==> src/rtl/seq_detect_fsm.sv <==
// seq_detect_fsm: programmable serial pattern detector with overlap mode,
// input qualification and a saturating match counter.
module seq_detect_fsm #(
    parameter int               PAT_W   = 4,
    parameter int               CNT_W   = 8,
    parameter bit               OVERLAP = 1'b1,
    parameter logic [PAT_W-1:0] RST_PAT = 4'b1011
) (
    input  logic             clk,
    input  logic             rst_n,
    input  logic             in_valid,
    input  logic             a,
    input  logic             pat_load,
    input  logic [PAT_W-1:0] pat_in,
    input  logic             cnt_clr,
    output logic             out1,
    output logic             out2,
    output logic [CNT_W-1:0] match_cnt
);
    localparam int P_W = $clog2(PAT_W);

    typedef enum logic {S_IDLE, S_TRACK} state_t;

    state_t           r_state, w_state_nxt;
    logic [P_W-1:0]   r_p, w_p_nxt, w_cand;
    logic [PAT_W-2:0] r_hist, w_hist_nxt;
    logic [PAT_W-1:0] r_pat, w_pat_nxt, w_win;
    logic [CNT_W-1:0] r_cnt, w_cnt_nxt;
    logic             r_out1, w_out1_nxt, w_match;

    always_ff @(posedge clk or negedge rst_n) begin
        if (!rst_n) begin
            r_state <= S_IDLE;
            r_p     <= '0;
            r_hist  <= '0;
            r_pat   <= RST_PAT;
            r_cnt   <= '0;
            r_out1  <= 1'b0;
        end else begin
            r_state <= w_state_nxt;
            r_p     <= w_p_nxt;
            r_hist  <= w_hist_nxt;
            r_pat   <= w_pat_nxt;
            r_cnt   <= w_cnt_nxt;
            r_out1  <= w_out1_nxt;
        end
    end

    // w_win holds the newest PAT_W bits with the incoming bit in w_win[0];
    // w_cand is the longest proper prefix (<= p+1) ending at that bit, which
    // after a full match is exactly the pattern's longest border.
    always_comb begin
        w_win  = {r_hist, a};
        w_cand = '0;
        for (int k = 1; k < PAT_W; k++)
            if (k <= int'(r_p) + 1 &&
                (((r_pat >> (PAT_W - k)) ^ w_win) & ~({PAT_W{1'b1}} << k)) == '0)
                w_cand = P_W'(k);
        w_match    = (int'(r_p) == PAT_W - 1) && (w_win == r_pat);
        w_pat_nxt  = r_pat;
        w_p_nxt    = r_p;
        w_hist_nxt = r_hist;
        w_out1_nxt = 1'b0;
        if (pat_load) begin
            w_pat_nxt  = pat_in;
            w_p_nxt    = '0;
            w_hist_nxt = '0;
        end else if (in_valid) begin
            w_hist_nxt = w_win[PAT_W-2:0];
            w_out1_nxt = w_match;
            w_p_nxt    = (w_match && !OVERLAP) ? '0 : w_cand;
        end
        w_state_nxt = (w_p_nxt != '0) ? S_TRACK : S_IDLE;
        w_cnt_nxt   = cnt_clr ? '0 : (w_out1_nxt && r_cnt != '1) ? r_cnt + CNT_W'(1) : r_cnt;
    end

    assign out1      = r_out1;
    assign out2      = (r_state == S_TRACK);
    assign match_cnt = r_cnt;
endmodule

==> config.mk <==
export PLATFORM = ihp-sg13g2
export DESIGN_NAME = seq_detect_fsm
export DESIGN_NICKNAME = d
export VERILOG_FILES = /design/src/rtl/seq_detect_fsm.sv
export SDC_FILE = /design/constraint.sdc
export NUM_CORES = 1
export LEC_CHECK = 0
export BUFFER_PORTS_ARGS = -buffer_cell sg13g2_buf_2
export CAP_MARGIN = 10
export CORE_MARGIN = 22
export CORE_UTILIZATION = 25
export DETAILED_ROUTE_END_ITERATION = 10
export PLACE_DENSITY = 0.42
export REMOVE_ABC_BUFFERS = 1
export SLEW_MARGIN = 20
export SYNTH_ARGS = -nofsm -noshare
export SYNTH_HDL_FRONTEND = slang
export SYNTH_SLANG_ARGS = --single-unit
==> constraint.sdc <==
create_clock -name clk -period 3.55 [get_ports clk]
set_clock_uncertainty 0.15 [all_clocks]
set_input_delay 0.5325 -clock clk [delete_from_list [all_inputs] [get_ports clk]]
set_output_delay 0.5325 -clock clk [all_outputs]
set_load 0.005 [all_outputs]
==> impl_metrics.csv, run 1 <==
group,metric,value,unit
outcome,status,"finished clean",
clocking,clock_path_buffers,2,
clocking,post-cts-setup-buffer-count,0,
sta,worstMarginPinSlew,328,ps
clocking,cts_buffers,5,
floorplan,taps,0,
flow_run,drv_cap,0,
clocking,cts-root-buf,"buf_4",
clocking,htree_levels,2,
synth,netlist_instances,107,
floorplan,rows,22,
worst_setup_path,end_kind,"flip-flop",
worst_hold_path,min_path_type,"reg -> reg",
global_route,track_usage,2.83,%
routing,drc,0,
floorplan,io_pins,20,
synth,synth_flop_cell,"dfrbpq_1",
sta,drv_fanout,0,
worst_setup_path,critPathLaunchType,"input port",
clocking,postCtsHoldBufs,0,
clocking,cts_tree,"done",
routing,wirelength,3.18,mm
sta,finalCriticalPeriod,1620,ps
floorplan,core_area,7070,um2
synth,yosysWarnings,1,
global_route,grt_pass1_vias,808,
final_layout,area_growth,13.3,%
placed_design,gp_congestion,0.480,
power,pwr_density_cell,210,nW/um2
synth,ys_ff_latch,19,
worst_setup_path,critPathKind,"in -> reg",
sta,final-max-slew-violation-count,0,
global_route,grt_antenna_before_repair,0,
sta,relSlewSlack,86.9,%
sta,whs,170,ps
synth,synth-compound-area-share,10.4,%
sta,rsz0062_at_grt,"false",
clocking,clkSinkCount,19,
sta,fin_tns_setup,0,ps
floorplan,die_area,16700,um2
power,vdd_drop_max,2440,uV
routing,wl_per_cell,23.9,um
routing,via_per_inst,5.73,
sta,post-route-period-util,45.7,%
floorplan,die_y,129,um
routing,ant_nets,0,
clocking,cts_resized,0,
synth,yosysSeqAreaShare,51.3,%
synth,yosys.area_share.simple,23.2,%
synth,avgSynthCellArea,17.0,um2
final_layout,final_core_util,29.1,%
routing,first_pass_iters,4,
global_route,grt_pass1_wl,4.85,mm
worst_setup_path,critPathMaxFanout,6,
worst_setup_path,crit_required,3460,ps
final_layout,fin_nets,144,
routing,first_iter_violations,27,
global_route,globalRouteOverflowTotal,0,
synth,muxShareOfSynthArea,2.00,%
synth,synth_cell_types,24,
sta,hold_viol,0,
clocking,insertion_delay,190,ps
power,leakage,318,nW
placed_design,place_hpwl,2.52,mm
floorplan,die_x,129,um
global_route,grt_max_degree,9,
final_layout,drive_gt1_share,18.8,%
worst_setup_path,worstPathArrival,1540,ps
floorplan,start_util,25.7,%
sta,fmax,617,MHz
synth,syn_area,1810,um2
synth,synth_comb_area_leader,"simple AND/OR/NAND/NOR gates",
sta,finalSetupViolations,0,
placed_design,port_buffers,19,
synth,synth_xor_area_share,8.80,%
routing,vias,762,
clocking,clk_pin_slew,40,ps
final_layout,diodes,0,
-- cell type report --
| type | instances | area, um2 |
|---|---|---|
| Timing Repair Buffer | 24 | 209 |
| Clock buffer | 5 | 72.6 |
| Multi-Input combinational cell | 78 | 806 |
| Sequential cell | 19 | 931 |
| Clock inverter | 1 | 5.44 |
| Inverter | 6 | 32.7 |
| Fill cell | 489 | 5010 |
-- cell families (layout without fill, tap and decap cells) --
| logic type | after synthesis | after routing |
|---|---|---|
| buffers and inverters | 10 | 36 |
| xor gates and xnor gates | 11 | 11 |
| muxes | 2 | 2 |
| DFF | 19 | 19 |
| AOI/OAI and AO/OA | 19 | 19 |
| and+or+nand+nor | 46 | 46 |
-- through the flow --
stage                     cell area (um2)  setup WS, ps  std cells  total power (W)
final                                2060          1930        133         0.000432
after global routing                 2060          1870        133         0.000445
after CTS                            2060          1930        133         0.000436
after detailed placement             1980          1730        127         0.000335
after global placement               1980          1770        127         0.000336
after floorplan                      1770          1950        103         0.000320
-- cell usage after synthesis, drive strengths merged, types with 2 or more instances --
library cell / count / area share [%]
dfrbpq: 19 / 51
a21oi: 13 / 6.5
nor2: 11 / 4.4
nand3: 8 / 4.0
nand2: 7 / 2.8
inv: 6 / 1.8
xor2: 6 / 4.8
xnor2: 5 / 4.0
buf: 4 / 2.5
nor2b: 4 / 2.0
a21o: 3 / 2.1
and3: 3 / 2.1
nand2b: 3 / 1.5
and2: 2 / 1.0
mux2: 2 / 2.0
nand4: 2 / 1.2
nor3: 2 / 1.0
o21ai: 2 / 1.0
-- layout by cell type (no fill, tap or decap), types with 4 or more instances in the layout --
cell / netlist / routed
a21oi_1: 13 / 13
nand2_1: 7 / 7
nor2_1: 11 / 11
nand3_1: 8 / 8
nor2b_1: 4 / 4
buf_1: 3 / 5
buf_2: 0 / 19
buf_4: 0 / 5
inv_1: 6 / 7
xor2_1: 6 / 6
xnor2_1: 5 / 5
dfrbpq_1: 19 / 19
-- final timing paths --
| check | startpoint | slack, ps | depth (start not counted) | to |
|---|---|---|---|---|
| worst min-delay path | r_hist[2]$_DFFE_PN0P_ | 170 | 2 | r_hist[2]$_DFFE_PN0P_ |
| min in group asynchronous | rst_n | 450 | 1 | match_cnt[2]$_DFFE_PN0P_ |
| worst min register to register | r_hist[2]$_DFFE_PN0P_ | 170 | 2 | r_hist[2]$_DFFE_PN0P_ |
| worst max-delay path | a | 1930 | 6 | match_cnt[1]$_DFFE_PN0P_ |
| max in group asynchronous | rst_n | 2530 | 2 | r_pat[0]$_DFFE_PN1P_ |
| worst max register to register | r_hist[0]$_DFFE_PN0P_ | 2080 | 5 | match_cnt[1]$_DFFE_PN0P_ |
-- where the power goes --
group,internal [W],switching [W]
Sequential,0.000297,0.00000616
Clock,0.0000525,0.0000472
Combinational,0.0000141,0.0000148
-- flip-flops by register name (all words and copies together), names as in the netlist --
register,cells
out2,1
r_p,2
match_cnt,8
out1,1
r_pat,4
r_hist,3
-- worst max-delay path: stages --
cell and delay [ps]:
buf_2 90, xor2_1 150, nand4_1 190, nor3_1 330, nand3b_1 160, a21oi_1 90
-- routing by layer --
metal / vias up / track usage, % / wire length [um]
Metal1: 428 / - / -
Metal5: - / 0 / 0
Metal4: 0 / 0 / 2
Metal3: 2 / 5.28 / 1650
Metal2: 332 / 6.12 / 1530
No activity file was read; power rests on OpenSTA's default activity.
==> run 2, diff against run 1 <==
Settings changed: PLACE_DENSITY 0.42 to 0.44.
Clock period 3.55 ns to 1.4 ns, I/O delays scaled along.
==> run 2 against run 1 <==
  * Routed wire length grew 7.0%
  * Power grew to 2.6 times the previous value
  * Worst setup slack worse by 1800 ps
  * Via count grew 8.7%
  * Clock power grew to 2.5 times the previous value
  * Sequential power grew to 2.5 times the previous value
  * Largest power group unchanged
==> impl_metrics.csv, run 2 (synthesis results as in run 1) <==
group,metric,value,unit
outcome,status,"finished clean",
global_route,grt_max_degree,9,
power,pwr_density_cell,506,nW/um2
global_route,track_usage,3.08,%
power,comb_power_share,8.1,%
floorplan,rows,22,
sta,drv_fanout,0,
clocking,clk_pin_slew,40,ps
sta,final-max-slew-violation-count,0,
global_route,grt_pass1_wl,5.45,mm
sta,post-route-period-util,94.0,%
placed_design,dpl.cell_count,136,
final_layout,layout.cells.non_filler,146,
worst_setup_path,end_kind,"flip-flop",
floorplan,start_util,25.7,%
clocking,cts-root-buf,"buf_4",
final_layout,fill_cells,482,
final_layout,final_common_cell,"buf_2",
floorplan,die_area,16700,um2
final_layout,fin_nets,157,
routing,wl_metal3,1.69,mm
clocking,cts_tree,"done",
sta,finalSetupViolations,0,
sta,hold_viol,0,
worst_setup_path,critPathKind,"reg -> reg",
worst_setup_path,rr_worst_depth,6,
power,switchingPower,0.000176,W
power,leakage,312,nW
worst_hold_path,holdPathEnd,"match_cnt[4]$_DFFE_PN0P_",
final_layout,layout_common_cells,"buf_2 (22), dfrbpq_1 (18), a21oi_1 (13)",
worst_hold_path,whs_path_depth,2,
final_layout,multi_input_area,806,um2
clocking,cts_buffers,5,
final_layout,regArea,933,um2
power,p_int,0.000929,W
worst_setup_path,timing.rr.end,"match_cnt[5]$_DFFE_PN0P_",
worst_setup_path,slowest_delay,210,ps
clocking,htree_levels,2,
power,finalPower,0.00111,W
placed_design,port_buffers,19,
clocking,clock_path_buffers,2,
global_route,grt_pass1_vias,881,
routing,wl_per_cell,23.3,um
floorplan,taps,0,
routing,first_iter_violations,28,
final_layout,largest_register_ffs,8,
worst_setup_path,critPathLaunchType,"flip-flop",
worst_setup_path,cp_cell_sequence,"xor2_1, nand4_1, buf_2, nor4_2, and3_1, mux2_1",
power,seqPwrFrac,69.0,%
worst_setup_path,r2r_slack,80,ps
clocking,clkSinkCount,19,
floorplan,die_x,129,um
routing,route.metal4.wl,55,um
routing,first_pass_iters,4,
worst_hold_path,worstHoldStart,"cnt_clr",
worst_setup_path,worstPathArrival,1240,ps
routing,drc,0,
routing,vias,828,
final_layout,area_growth,20.4,%
worst_setup_path,cp-startpoint,"r_pat[0]$_DFFE_PN1P_",
routing,ant_nets,0,
worst_hold_path,min_path_type,"in -> reg",
clocking,insertion_delay,180,ps
final_layout,diodes,0,
floorplan,io_pins,20,
final_layout,drive_gt1_share,19.9,%
sta,worstMarginPinSlew,250,ps
placed_design,place_hpwl,2.70,mm
global_route,grt_antenna_before_repair,0,
routing,wirelength,3.40,mm
worst_setup_path,critPathMaxFanout,2,
global_route,globalRouteOverflowTotal,0,
power,vdd_drop_max,2280,uV
power,sw_frac_of_total,15.9,%
sta,fin_tns_setup,0,ps
floorplan,core_area,7070,um2
routing,wl_metal2,1.66,mm
sta,relSlewSlack,90.0,%
sta,fmax,760,MHz
worst_setup_path,crit_required,1320,ps
floorplan,die_y,129,um
placed_design,gp_congestion,0.505,
worst_setup_path,reg2reg_from,"r_pat[0]$_DFFE_PN1P_",
sta,finalCriticalPeriod,1320,ps
flow_run,drv_cap,0,
power,p_clk_share,22.9,%
worst_setup_path,slowest_stage,"dfrbpq_1",
routing,via_per_inst,5.67,
==> run 2: cell count changes in the layout (fill, tap and decap cells not counted), sizes merged <==
cell and change:
buf +10, dlygate4sd3 +3
==> run 2: timing repair <==
action	in CTS	in global routing
endpoints found under the hold margin	3	0
setup buffers	0	1
endpoints found under the setup margin	0	6
resized for setup	0	3
hold buffers	3	0
==> run 2: metal layers <==
| metal | share of wire (%) | global-route usage (%) |
|---|---|---|
| Metal3 | 50 | 5.41 |
| Metal5 | 0 | 0 |
| Metal2 | 49 | 7.11 |
| Metal4 | 1.6 | 0 |
==> run 2: critical path: cells and delay by family, from the launching register on <==
family	cells	cell delay, ps
flip-flops	1	210
XOR/XNOR	1	140
buffers and inverters	1	110
multiplexers	1	150
AND/OR/NAND/NOR	3	440
==> run 2: area by class of cell <==
class | instances | area share (%)
repair buffers | 37 | 15.4
clock buffers | 5 | 3.32
clock inverters | 1 | 0.249
inverters | 6 | 1.50
flip-flops and latches | 19 | 42.7
multi-input cells | 78 | 36.9
==> run 2: worst max path at each step <==
stage                                     endpoint  slack [ps]  cells after the start
after floorplan           match_cnt[5]$_DFFE_PN0P_          60                      5
after global placement    match_cnt[5]$_DFFE_PN0P_          80                      6
after detailed placement  match_cnt[4]$_DFFE_PN0P_          10                      7
after CTS                 match_cnt[4]$_DFFE_PN0P_          50                      6
after global routing      match_cnt[5]$_DFFE_PN0P_         -20                      6
final                     match_cnt[5]$_DFFE_PN0P_          80                      6
==> run 2: stage by stage <==
stage / util, % / worst slack (ps) / hold WS [ps] / area, um2
after floorplan: - / 64.9 / 113 / 1770
after detailed placement: 28.9 / 13.4 / 162 / 2040
final: 30.9 / 84.3 / 35.0 / 2180
after global routing: 30.9 / -21.5 / 32.2 / 2180
after CTS: 30.7 / 52.7 / 30.5 / 2170
after global placement: 28.9 / 79.1 / 162 / 2040
==> run 2: power groups by stage <==
stage	sequential, W	combinational, W	clock, W
after floorplan	0.000772	0.0000403	0
after global placement	0.000770	0.0000841	0
after detailed placement	0.000770	0.0000854	0
after CTS	0.000762	0.0000910	0.000261
after global routing	0.000764	0.000101	0.000279
final	0.000762	0.0000896	0.000254
==> run 3, diff against run 2 <==
Settings changed: ABC_AREA set to 1, PLACE_DENSITY 0.44 to 0.43.
==> run 3 against run 2 <==
  * Hold slack better by 8.1 ps
  * Sequential power rose by 2%
  * First-iteration DRC count shrank 3.6%
  * Routed wire length fell by 1.8%
  * Utilization is 2.0 points lower
==> impl_metrics.csv, run 3 <==
group,metric,value,unit
floorplan,start_util,25.3,%
final_layout,final_common_cell,"nand2_1",
sta,final-max-slew-violation-count,0,
worst_setup_path,slowest_stage,"dfrbpq_1",
final_layout,layout_common_cells,"nand2_1 (33), nor2_1 (20), buf_2 (19), dfrbpq_1 (19), inv_1 (16)",
floorplan,die_y,132,um
sta,drv_fanout,0,
routing,drc,0,
sta,finalCriticalPeriod,1220,ps
floorplan,die_x,132,um
worst_setup_path,slowest_delay,230,ps
synth,yosysSeqAreaShare,48.4,%
sta,hold_viol,0,
global_route,grt_pass1_vias,922,
power,pwr_density_cell,515,nW/um2
routing,wl_metal2,1.81,mm
floorplan,rows,23,
clocking,cts_tree,"done",
global_route,track_usage,2.95,%
floorplan,taps,0,
clocking,clk_pin_slew,40,ps
synth,avgSynthCellArea,14.3,um2
worst_setup_path,worstPathArrival,1140,ps
placed_design,port_buffers,19,
synth,yosys.area.top_type,"dfrbpq_1",
routing,route.metal4.wl,21,um
routing,via_per_inst,5.24,
routing,first_pass_iters,3,
floorplan,io_pins,20,
power,finalPower,0.00113,W
global_route,grt_pass1_wl,5.62,mm
sta,post-route-period-util,86.9,%
floorplan,die_area,17300,um2
global_route,grt_antenna_before_repair,0,
clocking,insertion_delay,190,ps
outcome,status,"finished clean",
final_layout,largest_register_ffs,8,
synth,synth_cell_types,21,
final_layout,drive_gt1_share,20.7,%
sta,relSlewSlack,90.7,%
routing,wl_per_cell,20.4,um
synth,synth_most_common_cell,"nand2_1",
placed_design,place_hpwl,2.72,mm
synth,netlist_instances,134,
synth,ys_ff_latch,19,
synth,syn_area,1920,um2
worst_setup_path,cpMostUsedCell,"nor2_1",
final_layout,fin_area,2200,um2
final_layout,fin_nets,175,
global_route,grt_max_degree,9,
flow_run,drv_cap,0,
worst_setup_path,critPathMaxFanout,5,
routing,ant_nets,0,
sta,rsz0062_at_grt,"false",
worst_setup_path,critPathLaunchType,"flip-flop",
worst_setup_path,end_kind,"flip-flop",
worst_setup_path,cp_cell_sequence,"nand2_2, nor3_2, nand2_1, nor2b_1, nand3_1, nor2_1, nor2_1",
placed_design,dp_slack,146,ps
sta,whs,43.1,ps
routing,wirelength,3.34,mm
power,vdd_drop_max,2590,uV
worst_setup_path,critPathKind,"reg -> reg",
placed_design,placed_cell_area,2070,um2
floorplan,core_area,7600,um2
final_layout,diodes,0,
synth,synthTopCellsByCount,"nand2_1 (33), nor2_1 (20), dfrbpq_1 (19), inv_1 (15), nand3_1 (10)",
worst_hold_path,min_path_type,"in -> reg",
global_route,globalRouteOverflowTotal,0,
clocking,post-cts-setup-buffer-count,0,
final_layout,area_growth,14.4,%
sta,worstMarginPinSlew,233,ps
routing,vias,860,
sta,fin_tns_setup,0,ps
synth,synth_area_leaders,"dfrbpq_1 (48%), nand2_1 (12%), nor2_1 (7.6%)",
routing,wl_metal3,1.51,mm
clocking,htree_levels,2,
power,leakage,342,nW
clocking,clock_path_buffers,2,
clocking,cts_buffers,5,
sta,setup_slack,184,ps
sta,fmax,822,MHz
sta,finalSetupViolations,0,
clocking,clkSinkCount,19,
placed_design,gp_congestion,0.495,
synth,synth_flop_cell,"dfrbpq_1",
worst_setup_path,crit_required,1330,ps
clocking,cts-root-buf,"buf_4",
routing,first_iter_violations,27,
synth,yosysWarnings,1,
synth,netlist.area_leader.share,48.4,%
==> run 3: timing repair <==
item	4_1_cts	5_1_grt
endpoints found under the setup margin	0	0
endpoints found under the hold margin	3	0
resized for setup	0	0
hold buffers	3	0
==> run 3: metrics by stage <==
stage	util, %	std cells
final	28.9	164
after global routing	28.9	164
after CTS	28.9	164
after detailed placement	27.3	155
after global placement	27.3	155
after floorplan	-	132
==> run 3: worst max-delay path: cells and delay by family, from the launching register on <==
family / cells / cell delay (ps)
flip-flops: 1 / 230
AND/OR/NAND/NOR: 7 / 730
==> run 3: layout make-up <==
class / instances / area (um2)
clock buffers: 5 / 72.6
fillers: 539 / 5400
flip-flops and latches: 19 / 931
multi-input cells: 96 / 831
inverters: 17 / 107
repair buffers: 26 / 250
clock inverters: 1 / 5.44
==> run 3: cells by family after synthesis <==
family | Yosys count | share of synthesized area [%]
buf+inv | 19 | 8.31
flops | 19 | 48.4
compound gates | 10 | 4.72
xor+xnor | 6 | 4.53
simple gates | 80 | 34.0
==> run 3: power breakdown <==
| part | internal [W] | switching, W | total (W) |
|---|---|---|---|
| sequential | 0.000764 | 0.0000176 | 0.000781 |
| combinational | 0.0000481 | 0.0000526 | 0.000101 |
| clock | 0.000133 | 0.000117 | 0.000250 |
| total | 0.000945 | 0.000187 | 0.00113 |
==> run 3: layer usage <==
metal	GRT usage [%]	vias up	share of wire (%)
Metal1	-	493	-
Metal2	7.37	364	54
Metal3	4.73	3	45
Metal4	0	0	0.63
Metal5	0	-	0
==> run 3: worst paths after layout <==
check | slack (ps) | to | start | cells past startpoint
worst min register to register | 150 | r_hist[2]$_DFFE_PN0P_ | r_hist[2]$_DFFE_PN0P_ | 2
min in group asynchronous | 100 | r_pat[2]$_DFFE_PN0P_ | rst_n | 1
worst max register to register | 180 | match_cnt[6]$_DFFE_PN0P_ | match_cnt[0]$_DFFE_PN0P_ | 7
worst min-delay path | 40 | r_pat[2]$_DFFE_PN0P_ | pat_in[2] | 3
max in group asynchronous | 700 | r_pat[0]$_DFFE_PN1P_ | rst_n | 2
worst max-delay path | 180 | match_cnt[6]$_DFFE_PN0P_ | match_cnt[0]$_DFFE_PN0P_ | 7
